$ cat src/rtl/tug_match_referee.sv
// tug_match_referee
//   Match referee for the tug-of-war game. It watches both ends of the playfield
//   and the two press pulses, awards round points, and pulses round_restart so
//   the playfield recentres after each point. It declares a winner once a player
//   reaches WIN_COUNT points and holds in match-over until new_game is asserted.
//
//   Optional feature: TUG_SERVE_LOCK_EN. When this macro is defined, the block
//   holds in a lock state after every round end until both L and R are low.
//
// Ports
//   Clock, Reset   clock and asynchronous active-high reset
//   field          playfield lights; field[PF_WIDTH-1] is the P1 end, field[0]
//                  is the P2 end
//   L, R           P1 and P2 press pulses, already synchronised
//   new_game       restart request, acted on only while the match is over
//   round_restart  one-cycle recentre pulse
//   match_over     high while the match is over
//   winner         00 none, 01 P1, 10 P2
//   hex_p1/hex_p2  active-low score digits
//   hex_win        active-low winner digit (1, 2 or blank)
module tug_match_referee #(
  parameter int unsigned PF_WIDTH  = 9,
  parameter int unsigned WIN_COUNT = 3
) (
  input  logic                Clock,
  input  logic                Reset,
  input  logic [PF_WIDTH-1:0] field,
  input  logic                L,
  input  logic                R,
  input  logic                new_game,
  output logic                round_restart,
  output logic                match_over,
  output logic [1:0]          winner,
  output logic [6:0]          hex_p1,
  output logic [6:0]          hex_p2,
  output logic [6:0]          hex_win
);

  localparam logic [3:0] WinCnt = 4'(WIN_COUNT);
  localparam logic [6:0] SegBlank = 7'b1111111;

  typedef enum logic [1:0] {
    StPlay      = 2'd0,
    StRoundEnd  = 2'd1,
`ifdef TUG_SERVE_LOCK_EN
    StLock      = 2'd2,
`endif
    StMatchOver = 2'd3
  } state_e;

  state_e     state_q, state_d;
  logic [3:0] score1_q, score1_d;
  logic [3:0] score2_q, score2_d;
  logic [1:0] winner_q, winner_d;

  logic p1_pt, p2_pt;

  // Only the two end lights matter; the middle of the field is ignored.
  if (PF_WIDTH > 2) begin : g_mid
    logic unused_field_mid;
    assign unused_field_mid = ^field[PF_WIDTH-2:1];
  end

  assign p1_pt = field[PF_WIDTH-1] & L & ~R;
  assign p2_pt = field[0] & R & ~L;

  always_comb begin
    state_d  = state_q;
    score1_d = score1_q;
    score2_d = score2_q;
    winner_d = winner_q;
    unique case (state_q)
      StPlay: begin
        if (p1_pt) begin
          score1_d = score1_q + 4'd1;
          if (score1_d == WinCnt) begin
            state_d  = StMatchOver;
            winner_d = 2'b01;
          end else begin
            state_d = StRoundEnd;
          end
        end else if (p2_pt) begin
          score2_d = score2_q + 4'd1;
          if (score2_d == WinCnt) begin
            state_d  = StMatchOver;
            winner_d = 2'b10;
          end else begin
            state_d = StRoundEnd;
          end
        end
      end
      StRoundEnd: begin
`ifdef TUG_SERVE_LOCK_EN
        state_d = StLock;
`else
        state_d = StPlay;
`endif
      end
`ifdef TUG_SERVE_LOCK_EN
      StLock: begin
        if (!L && !R) begin
          state_d = StPlay;
        end
      end
`endif
      StMatchOver: begin
        if (new_game) begin
          score1_d = 4'd0;
          score2_d = 4'd0;
          winner_d = 2'b00;
          state_d  = StRoundEnd;
        end
      end
      default: state_d = StPlay;
    endcase
  end

  always_ff @(posedge Clock or posedge Reset) begin
    if (Reset) begin
      state_q  <= StPlay;
      score1_q <= 4'd0;
      score2_q <= 4'd0;
      winner_q <= 2'b00;
    end else begin
      state_q  <= state_d;
      score1_q <= score1_d;
      score2_q <= score2_d;
      winner_q <= winner_d;
    end
  end

  function automatic logic [6:0] seg7(input logic [3:0] v);
    logic [6:0] s;
    case (v)
      4'd0:    s = 7'b1000000;
      4'd1:    s = 7'b1111001;
      4'd2:    s = 7'b0100100;
      4'd3:    s = 7'b0110000;
      4'd4:    s = 7'b0011001;
      4'd5:    s = 7'b0010010;
      4'd6:    s = 7'b0000010;
      4'd7:    s = 7'b1111000;
      4'd8:    s = 7'b0000000;
      4'd9:    s = 7'b0010000;
      default: s = SegBlank;
    endcase
    return s;
  endfunction

  // Outputs are decoded purely from registered state.
  always_comb begin
    round_restart = (state_q == StRoundEnd);
    match_over    = (state_q == StMatchOver);
    winner        = winner_q;
    hex_p1        = seg7(score1_q);
    hex_p2        = seg7(score2_q);
    case (winner_q)
      2'b01:   hex_win = seg7(4'd1);
      2'b10:   hex_win = seg7(4'd2);
      default: hex_win = SegBlank;
    endcase
  end

endmodule

$ cat config.mk
export PLATFORM = ihp-sg13g2
export DESIGN_NAME = tug_match_referee
export DESIGN_NICKNAME = d
export VERILOG_FILES = /design/src/rtl/tug_match_referee.sv
export SDC_FILE = /design/constraint.sdc
export NUM_CORES = 1
export LEC_CHECK = 0
export BUFFER_PORTS_ARGS = -buffer_cell sg13g2_buf_4
export CAP_MARGIN = 5
export CORE_AREA = 18 18 81 84
export DETAILED_ROUTE_END_ITERATION = 12
export DIE_AREA = 0 0 99 102
export PLACE_DENSITY = 0.75
export REMOVE_ABC_BUFFERS = 1
export SETUP_SLACK_MARGIN = 0.2
export SLEW_MARGIN = 15
export SYNTH_ARGS = -nofsm -noshare
export SYNTH_HDL_FRONTEND = slang
export SYNTH_SLANG_ARGS = --single-unit
$ cat constraint.sdc
create_clock -name Clock -period 2.1 [get_ports Clock]
set_input_delay 0.105 -clock Clock [delete_from_list [all_inputs] [get_ports Clock]]
set_output_delay 0.105 -clock Clock [all_outputs]
set_load 0.01 [all_outputs]
==> impl_metrics.py, run 1 <==
metrics = {
    "global_route": {
        "grt_max_degree": 9,
        "grt_antenna_before_repair": 0,
        "grt_usage": 0.0551,
        "grt_pass1_wl_um": 6140,
        "overflow": 0,
        "grt_pass1_vias": 987,
    },
    "die": {
        "die_h_um": 102,
        "taps": 0,
        "initial_core_util": 0.431,
        "dieWidth_um": 99,
        "die_area_sq_um": 10100,
        "row_count": 17,
        "ios": 39,
        "design.core.area_sq_um": 4010,
    },
    "sta": {
        "period_minus_slack_ns": 1.25,
        "max_freq_mhz": 802,
        "max_slew_margin": 0.873,
        "final-hold-violation-count": 0,
        "tightest_slew_ns": 0.318,
        "fanout_violations": 0,
        "finalSetupTns_ns": 0,
        "fin_crit_sh": 0.594,
        "setup_violations": 0,
        "clock_skew_ns": 0.00636,
        "rsz0062_at_grt": "false",
        "slew_viol_final": 0,
    },
    "routing": {
        "wire_per_inst_um": 22.3,
        "drc": 0,
        "drtPass1Iterations": 4,
        "final_antenna_net_count": 0,
        "wirelength_um": 3660,
        "vias": 971,
        "viasPerCell": 5.92,
        "drt_iter0_drc": 98,
    },
    "status": {
        "outcome": "finished, final reports clean",
    },
    "power": {
        "peakVddDrop_v": 0.00299,
        "swShare": 0.363,
        "p_comb_frac": 0.599,
        "clockPowerShare": 0.053,
        "power_mw": 1.38,
        "internal_power_mw": 0.876,
        "p_switching_mw": 0.500,
        "seqPwrFrac": 0.348,
        "leakagePower_nw": 129,
        "p_per_area_nw_per_um2": 656,
    },
    "synth": {
        "avgSynthCellArea_sq_um": 12.8,
        "synth_area_leaders": "dfrbpq_1 (34%), o21ai_1 (8.9%), nand2_1 (7.6%)",
        "post_synth_num_cell_types": 25,
        "synth_cells": 135,
        "synth_seq_cells": 12,
        "yosys-top-cells-count": "nand2_1 (18), o21ai_1 (17), dfrbpq_1 (12)",
        "synth_area_leader_cell": "dfrbpq_1",
        "synth_top_cell_area_share": 0.340,
        "netlist_area_sq_um": 1730,
        "synth_flop_cell": "dfrbpq_1",
        "yosysMostFrequentCell": "nand2_1",
        "yosysSeqAreaShare": 0.340,
        "ys_warn_count": 1,
    },
    "final_layout": {
        "instances_no_fill": 164,
        "drive_gt1_frac": 0.220,
        "area.growth.synth_to_final_pct": 21.2,
        "antenna_cells": 0,
        "finalNetCount": 180,
        "fin_area_sq_um": 2100,
    },
    "critical_path": {
        "start_kind": "flip-flop",
        "r2r_slack_ns": 1.08,
        "required_ns": 2.00,
        "arrival_ns": 1.14,
        "path_cells": "buf_1 -> nor2b_1 -> a21oi_1 -> o21ai_1 -> nand2b_1 -> buf_4",
        "critPathMaxFanout": 8,
        "r2r_end": "winner[1]",
        "r2r_cells": 5,
        "crit_type": "flip-flop to primary output",
        "rr_startpoint": "score2_q[2]",
        "cp_slowest_stage_delay_ns": 0.23,
        "cpMaxStageDelayCell": "dfrbpq_1",
        "end_kind": "primary output",
    },
    "clock_tree": {
        "cts_resized": 0,
        "cts_hold_buf": 0,
        "max-clock-path-buffers": 2,
        "insertion_delay_ns": 0.17,
        "cts_tree": "done",
        "numCtsBuffers": 3,
        "clockRootBuffer": "buf_2",
        "clock-sinks": 12,
        "cts_setup_buffers": 0,
        "htree_num_levels": 1,
        "cts.clk_slew.worst_paths_ns": 0.07,
    },
    "min_path": {
        "hold_end": "state_q[1]",
        "min-delay-start": "new_game",
        "hold_class": "input port to flip-flop",
        "hold_depth": 2,
    },
    "place": {
        "io_buffers": 30,
        "dpl.hpwl_um": 3100,
        "gp_congestion": 0.526,
        "dpl-instance-area_sq_um": 2070,
        "dp.cells": 161,
    },
    "job": {
        "drv_cap": 0,
    },
}
## area by class of cell
type | instances | area (sq um)
fill | 246 | 1910
multi-input combinational | 98 | 913
sequential | 12 | 588
timing repair buffer | 39 | 501
inverter | 11 | 59.9
clock buffer | 3 | 27.2
tie | 1 | 7.26
## how the worst max path moves through the flow
stage	from	end	slack (ns)
finish	score2_q[2]	hex_p2[3]	0.85
global route	score2_q[2]	hex_p2[3]	0.71
CTS	score2_q[2]	hex_p2[3]	0.84
detailed placement	R	score1_q[2]	1.05
global placement	score2_q[2]	hex_p2[3]	1.06
floorplan	score2_q[2]	hex_p2[3]	1.25
## power by group through the flow
stage	clock, mW	sequential, mW	combinational, mW
global placement	0	0.482	0.811
CTS	0.0752	0.479	0.839
detailed placement	0	0.485	0.835
floorplan	0	0.511	0.351
finish	0.0729	0.479	0.824
global route	0.0850	0.487	0.922
## per-stage QoR
stage          utilization  worst slack, ns  hold slack (ns)
6_report             0.523            0.854            0.101
5_1_grt              0.523            0.706           0.0926
4_1_cts              0.523            0.843           0.0927
3_5_place_dp         0.516             1.05            0.281
3_3_place_gp         0.516             1.06            0.279
2_1_floorplan            -             1.25            0.187
## metal layers
layer / routed length [um] / share of wire / global-route usage / vias up
Metal1: - / - / - / 515
Metal2: 2050 / 0.56 / 0.151 / 418
Metal3: 1440 / 0.39 / 0.0766 / 38
Metal4: 166 / 0.045 / 0 / 0
Metal5: 0 / 0 / 0 / -
## cells by family after synthesis
group,Yosys count,synth area share
AND/OR/NAND/NOR,62,0.322
AO/OA/AOI/OAI,35,0.195
buffers and inverters,24,0.128
flip-flops,12,0.340
multiplexers,1,0.0105
other,1,0.00420
## sequential cells by signal (all words and copies together) (netlist names)
signal,count
score1_q,4
score2_q,4
state_q,2
winner,2
## worst max-delay path: cells and delay by family (launching register included)
kind	cells	cell delay, ns
AO/OA/AOI/OAI	2	0.19
flip-flops	1	0.23
AND/OR/NAND/NOR	2	0.29
buffers and inverters	2	0.27
## placed cells by master, fill, tap and decap left out, types with 6 or more instances in the layout
cell | netlist | routed
buf_1 | 5 | 9
buf_4 | 3 | 30
or2_1 | 6 | 6
o21ai_1 | 17 | 17
inv_1 | 11 | 11
nand2_1 | 18 | 18
nor2_1 | 11 | 11
nand2b_1 | 7 | 7
dfrbpq_1 | 12 | 12
a21oi_1 | 10 | 10
Power figures use the tool's default switching activity.
==> run 2: changes to the inputs <==
- ABC_AREA: default -> 1
- PLACE_DENSITY: 0.75 -> 0.7
- clock period: 2.1 -> 1.2 ns (I/O delays scaled with it)
==> run 2 against run 1 <==
Effect of this change:
- via count shrank 14%
- total power grew 88%
- register-to-register slack lost 0.77 ns
- sequential share of layout area grew 1.3 points
- critical path depth shrank 1
- critical endpoint is now hex_p1[3]
- largest cell class unchanged
- largest power group unchanged
==> impl_metrics.py, run 2 <==
metrics = {
    "sta": {
        "finalSetupTns_ns": 0,
        "max_slew_margin": 0.899,
        "setup_violations": 0,
        "max_freq_mhz": 1090,
        "fanout_violations": 0,
        "final.setup.worst_slack_ns": 0.283,
        "period_minus_slack_ns": 0.917,
        "tightest_slew_ns": 0.252,
        "fin_crit_sh": 0.764,
        "clock_skew_ns": 0.00361,
        "final-hold-violation-count": 0,
        "slew_viol_final": 0,
        "rsz0062_at_grt": "true",
    },
    "synth": {
        "yosysMostFrequentCell": "nand2_1",
        "yosysSeqAreaShare": 0.375,
        "ys_warn_count": 1,
        "netlist_area_sq_um": 1570,
        "synth_cells": 129,
        "synth_area_leaders": "dfrbpq_1 (38%), nand2_1 (9.3%), o21ai_1 (8.1%)",
        "synth_area_leader_cell": "dfrbpq_1",
        "post_synth_num_cell_types": 23,
        "synth_top_cell_area_share": 0.375,
        "synth_flop_cell": "dfrbpq_1",
        "avgSynthCellArea_sq_um": 12.2,
        "yosys-top-cells-count": "nand2_1 (20), nor2_1 (16), inv_1 (15)",
        "synth_seq_cells": 12,
    },
    "power": {
        "leakagePower_nw": 131,
        "swShare": 0.362,
        "p_comb_frac": 0.583,
        "p_per_area_nw_per_um2": 1270,
        "peakVddDrop_v": 0.00899,
        "p_switching_mw": 0.938,
        "internal_power_mw": 1.65,
        "clockPowerShare": 0.050,
        "seqPwrFrac": 0.368,
    },
    "clock_tree": {
        "max-clock-path-buffers": 2,
        "cts_setup_buffers": 0,
        "clock-sinks": 12,
        "htree_num_levels": 1,
        "numCtsBuffers": 3,
        "insertion_delay_ns": 0.17,
        "clockRootBuffer": "buf_2",
        "cts_tree": "done",
        "cts.clk_slew.worst_paths_ns": 0.07,
        "cts_resized": 1,
        "cts_hold_buf": 0,
    },
    "global_route": {
        "grt_max_degree": 9,
        "grt_pass1_vias": 891,
        "grt_usage": 0.0458,
        "grt_pass1_wl_um": 5220,
        "grt_antenna_before_repair": 0,
        "overflow": 0,
    },
    "die": {
        "dieWidth_um": 99,
        "initial_core_util": 0.391,
        "taps": 0,
        "die_h_um": 102,
        "design.core.area_sq_um": 4010,
        "row_count": 17,
        "die_area_sq_um": 10100,
        "ios": 39,
    },
    "min_path": {
        "hold_class": "input port to flip-flop",
        "min-delay-start": "R",
    },
    "routing": {
        "final_antenna_net_count": 0,
        "wirelength_um": 3120,
        "drc": 0,
        "viasPerCell": 5.25,
        "drtPass1Iterations": 4,
        "vias": 834,
        "wire_per_inst_um": 19.6,
        "drt_iter0_drc": 70,
    },
    "final_layout": {
        "fin_area_sq_um": 2040,
        "final_cell_mix": "buf_4 (30), nand2_1 (19), inv_1 (15), o21ai_1 (14)",
        "reg.largest.list": "score1_q (4), score2_q (4)",
        "finalNetCount": 175,
        "area.growth.synth_to_final_pct": 29.9,
        "antenna_cells": 0,
        "fill_cells": 260,
        "fin_util": 0.508,
        "mostFrequentLayoutCell": "buf_4",
        "drive_gt1_frac": 0.390,
    },
    "status": {
        "outcome": "finished, final reports clean",
    },
    "critical_path": {
        "cpMaxStageDelayCell": "dfrbpq_2",
        "arrival_ns": 0.86,
        "cp_slowest_stage_delay_ns": 0.23,
        "start_kind": "flip-flop",
        "required_ns": 1.14,
        "rr_startpoint": "score2_q[3]",
        "end_kind": "primary output",
        "critPathMaxFanout": 5,
        "cp-startpoint": "score1_q[0]",
        "crit_type": "flip-flop to primary output",
        "path_cells": "nor2_1 -> nand2b_1 -> a22oi_1 -> o21ai_1 -> buf_4",
    },
    "place": {
        "io_buffers": 30,
        "dpl-instance-area_sq_um": 1980,
        "gp_congestion": 0.486,
        "pre_cts_slack_ns": 0.320,
        "dpl.hpwl_um": 2660,
    },
    "job": {
        "drv_cap": 0,
    },
}
==> run 2: power by group through the flow <==
stage | combinational [mW] | sequential (mW) | clock [mW]
2_1_floorplan | 0.739 | 0.906 | 0
3_3_place_gp | 1.50 | 0.931 | 0
3_5_place_dp | 1.52 | 0.936 | 0
4_1_cts | 1.53 | 0.929 | 0.130
5_1_grt | 1.68 | 0.980 | 0.142
6_report | 1.51 | 0.952 | 0.129
==> run 2: final cells by class <==
cell class                      count  area (sq um)  share of cell area
Multi-Input combinational cell     92           840               0.413
Sequential cell                    12           597               0.293
Timing Repair Buffer               31           443               0.217
Inverter                           20           122              0.0597
Clock buffer                        3          27.2              0.0134
Tie cell                            1          7.26             0.00357
==> run 2: critical path, delay by kind of cell, from the launching register on <==
| family | cells | cell delay [ns] |
|---|---|---|
| compound gates | 2 | 0.16 |
| buf+inv | 1 | 0.12 |
| flops | 1 | 0.23 |
| simple gates | 2 | 0.19 |
==> run 2: metal layers <==
| metal | wire length (um) | part of all wire | global-route usage | up-vias |
|---|---|---|---|---|
| Metal1 | - | - | - | 473 |
| Metal2 | 1790 | 0.57 | 0.118 | 357 |
| Metal3 | 1320 | 0.42 | 0.0699 | 4 |
| Metal4 | 13 | 0.0042 | 0 | 0 |
| Metal5 | 0 | 0 | 0 | - |
==> run 2: final timing paths <==
| path | end | slack, ns | cells after the start |
|---|---|---|---|
| setup / recovery | hex_p1[3] | 0.28 | 5 |
| hold / removal | winner[0] | 0.12 | 4 |
| setup reg to reg | winner[1] | 0.31 | 8 |
| hold reg to reg | score2_q[0] | 0.33 | 1 |
| max in group asynchronous | score2_q[2] | 0.72 | 3 |
| min in group asynchronous | score1_q[0] | 0.17 | 2 |
==> run 2: cells by family (layout without fill, tap and decap cells) <==
family                    Yosys count  after routing  synth area share
and+or+nand+nor                    68             68             0.370
buffers and inverters              24             54            0.0961
AOI/OAI and AO/OA                  23             23             0.145
DFF                                12             12             0.375
other                               1              1           0.00463
xor gates and xnor gates            1              1           0.00926
==> run 2: per-stage QoR <==
step / hold slack, ns / instances / power (mW)
floorplan: 0.203 / 125 / 1.64
CTS: 0.124 / 159 / 2.59
global placement: 0.302 / 156 / 2.43
detailed placement: 0.306 / 156 / 2.45
global route: 0.129 / 159 / 2.80
finish: 0.121 / 159 / 2.59
==> run 3: changes to the inputs <==
- ABC_AREA: 1 -> 0
- PLACE_DENSITY: 0.7 -> 0.77
- clock period: 1.2 -> 0.8 ns (I/O delays scaled with it)
==> run 3 against run 2 <==
Effect of this change:
- register-to-register slack worse by 0.43 ns
- non-clock buffer count increased by 58
- die area stayed put
- critical path depth stayed put
- clock power is 53% higher
- largest cell class is now buffers
- critical path type unchanged
- the run now ends with setup timing unresolved
==> impl_metrics.py, run 3 (same netlist as run 1, synthesis figures left out) <==
metrics = {
    "critical_path": {
        "critical_path.top_delay_family": "simple AND/OR/NAND/NOR gates",
        "path_cells": "nor2b_2 -> a21oi_2 -> o21ai_1 -> nand2b_1 -> buf_4",
        "arrival_ns": 0.91,
        "start_kind": "flip-flop",
        "cpMaxStageDelayCell": "dfrbpq_2",
        "end_kind": "primary output",
        "crit_type": "flip-flop to primary output",
        "cp_num_buf_inv": 1,
        "required_ns": 0.76,
        "cp_slowest_stage_delay_ns": 0.23,
        "critPathMaxFanout": 5,
    },
    "sta": {
        "slew_viol_final": 0,
        "final.setup.worst_slack_ns": -0.150,
        "whs_ns": 0.0337,
        "finalSetupTns_ns": -2.18,
        "setup_violations": 24,
        "rsz0062_at_grt": "true",
        "fin_crit_sh": 1.19,
        "period_minus_slack_ns": 0.950,
        "max_freq_mhz": 1050,
        "final-hold-violation-count": 0,
        "fanout_violations": 0,
        "clock_skew_ns": 0.00244,
        "tightest_slew_ns": 0.230,
        "max_slew_margin": 0.908,
    },
    "power": {
        "p_per_area_nw_per_um2": 1740,
        "swShare": 0.340,
        "p_comb_frac": 0.719,
        "leakagePower_nw": 95.3,
        "internal_power_mw": 3.54,
        "power_mw": 5.36,
        "peakVddDrop_v": 0.0226,
        "seqPwrFrac": 0.244,
        "p_switching_mw": 1.82,
        "clockPowerShare": 0.037,
    },
    "routing": {
        "final_antenna_net_count": 0,
        "wirelength_um": 4950,
        "drtPass1Iterations": 4,
        "drc": 0,
        "wire_per_inst_um": 23.1,
        "drt_iter0_drc": 108,
        "vias": 1260,
        "viasPerCell": 5.89,
    },
    "final_layout": {
        "final_cell_mix": "buf_8 (26), buf_1 (23), buf_4 (22), buf_2 (20), o21ai_1 (17)",
        "mostFrequentLayoutCell": "buf_8",
        "fin_util": 0.767,
        "reg.largest.list": "score1_q (4), score2_q (4)",
        "drive_gt1_frac": 0.533,
        "area.growth.synth_to_final_pct": 78.0,
        "instances_no_fill": 214,
        "antenna_cells": 0,
        "finalNetCount": 230,
    },
    "clock_tree": {
        "cts.clk_slew.worst_paths_ns": 0.07,
        "numCtsBuffers": 3,
        "max-clock-path-buffers": 2,
        "cts_tree": "done",
        "insertion_delay_ns": 0.17,
        "htree_num_levels": 1,
        "clockRootBuffer": "buf_2",
        "clock-sinks": 12,
    },
    "die": {
        "initial_core_util": 0.431,
        "design.core.area_sq_um": 4010,
        "taps": 0,
        "ios": 39,
        "row_count": 17,
        "dieWidth_um": 99,
        "die_area_sq_um": 10100,
        "die_h_um": 102,
    },
    "place": {
        "gp_congestion": 0.511,
        "dp.cells": 187,
        "io_buffers": 30,
        "dpl.hpwl_um": 3220,
    },
    "global_route": {
        "grt_pass1_wl_um": 7080,
        "grt_antenna_before_repair": 0,
        "overflow": 0,
        "grt_max_degree": 9,
        "grt_usage": 0.0618,
        "grt_pass1_vias": 1155,
    },
    "status": {
        "violations": "setup timing",
        "outcome": "finished, violations left",
    },
    "min_path": {
        "hold_class": "input port to flip-flop",
    },
    "job": {
        "drv_cap": 0,
    },
}
run 3: cell types whose count changed in the layout (fill, tap and decap cells not counted), moves of 5 or more:
cell	previous run	this run
buf_1	1	23
buf_2	3	20
buf_4	30	22
buf_8	0	26
dfrbpq_1	7	1
dfrbpq_2	5	11
inv_1	15	5
nand2_1	19	14
nor2_1	12	2
or2_1	0	6
run 3: timing repair:
| action | 4_1_cts | 5_1_grt |
|---|---|---|
| pin swaps | 17 | 13 |
| endpoints found under the setup margin | 34 | 36 |
| resized for setup | 60 | 46 |
| hold buffers | 0 | 0 |
| setup buffers | 17 | 7 |
run 3: layout make-up:
cell class / count / area (sq um)
multi-input cells: 98 / 1040
inverters: 11 / 96.2
clock buffers: 3 / 27.2
repair buffers: 89 / 1300
fillers: 163 / 933
flip-flops and latches: 12 / 608
tie cells: 1 / 7.26
run 3: metal layers:
layer | global-route usage | wire, um | up-vias
Metal5 | 0 | 0 | -
Metal4 | 0 | 336 | 0
Metal3 | 0.0855 | 1830 | 69
Metal2 | 0.171 | 2780 | 572
Metal1 | - | - | 619
run 3: worst reg2reg max path, stage by stage, from the launching register on:
cell,delay (ns)
dfrbpq_2,0.22
buf_2,0.09
nand2b_2,0.08
nor4_2,0.17
mux2_1,0.21
inv_1,0.04
run 3: per-stage QoR:
stage	setup WS (ns)	area, sq um
floorplan	-0.0483	1570
global placement	-0.0262	2280
detailed placement	-0.0598	2280
CTS	-0.129	2760
global route	-0.236	3080
finish	-0.150	3080
run 3: worst paths after layout:
kind,end,slack [ns],startpoint,cells past startpoint
worst max-delay path,hex_p2[3],-0.15,score2_q[2],5
worst min-delay path,state_q[1],0.03,new_game,2
worst max register to register,score1_q[2],-0.12,score1_q[1],5
worst min register to register,score1_q[3],0.39,score1_q[3],2
max in group asynchronous,winner[0],0.39,Reset,3
min in group asynchronous,score2_q[3],0.26,Reset,2
run 3: power groups by stage:
stage               clock network [mW]  logic, mW  registers (mW)
global placement                     0       2.31            1.25
detailed placement                   0       2.39            1.26
CTS                              0.198       3.28            1.29
finish                           0.197       3.85            1.31
global route                     0.226       4.11            1.33
floorplan                            0      0.921            1.34
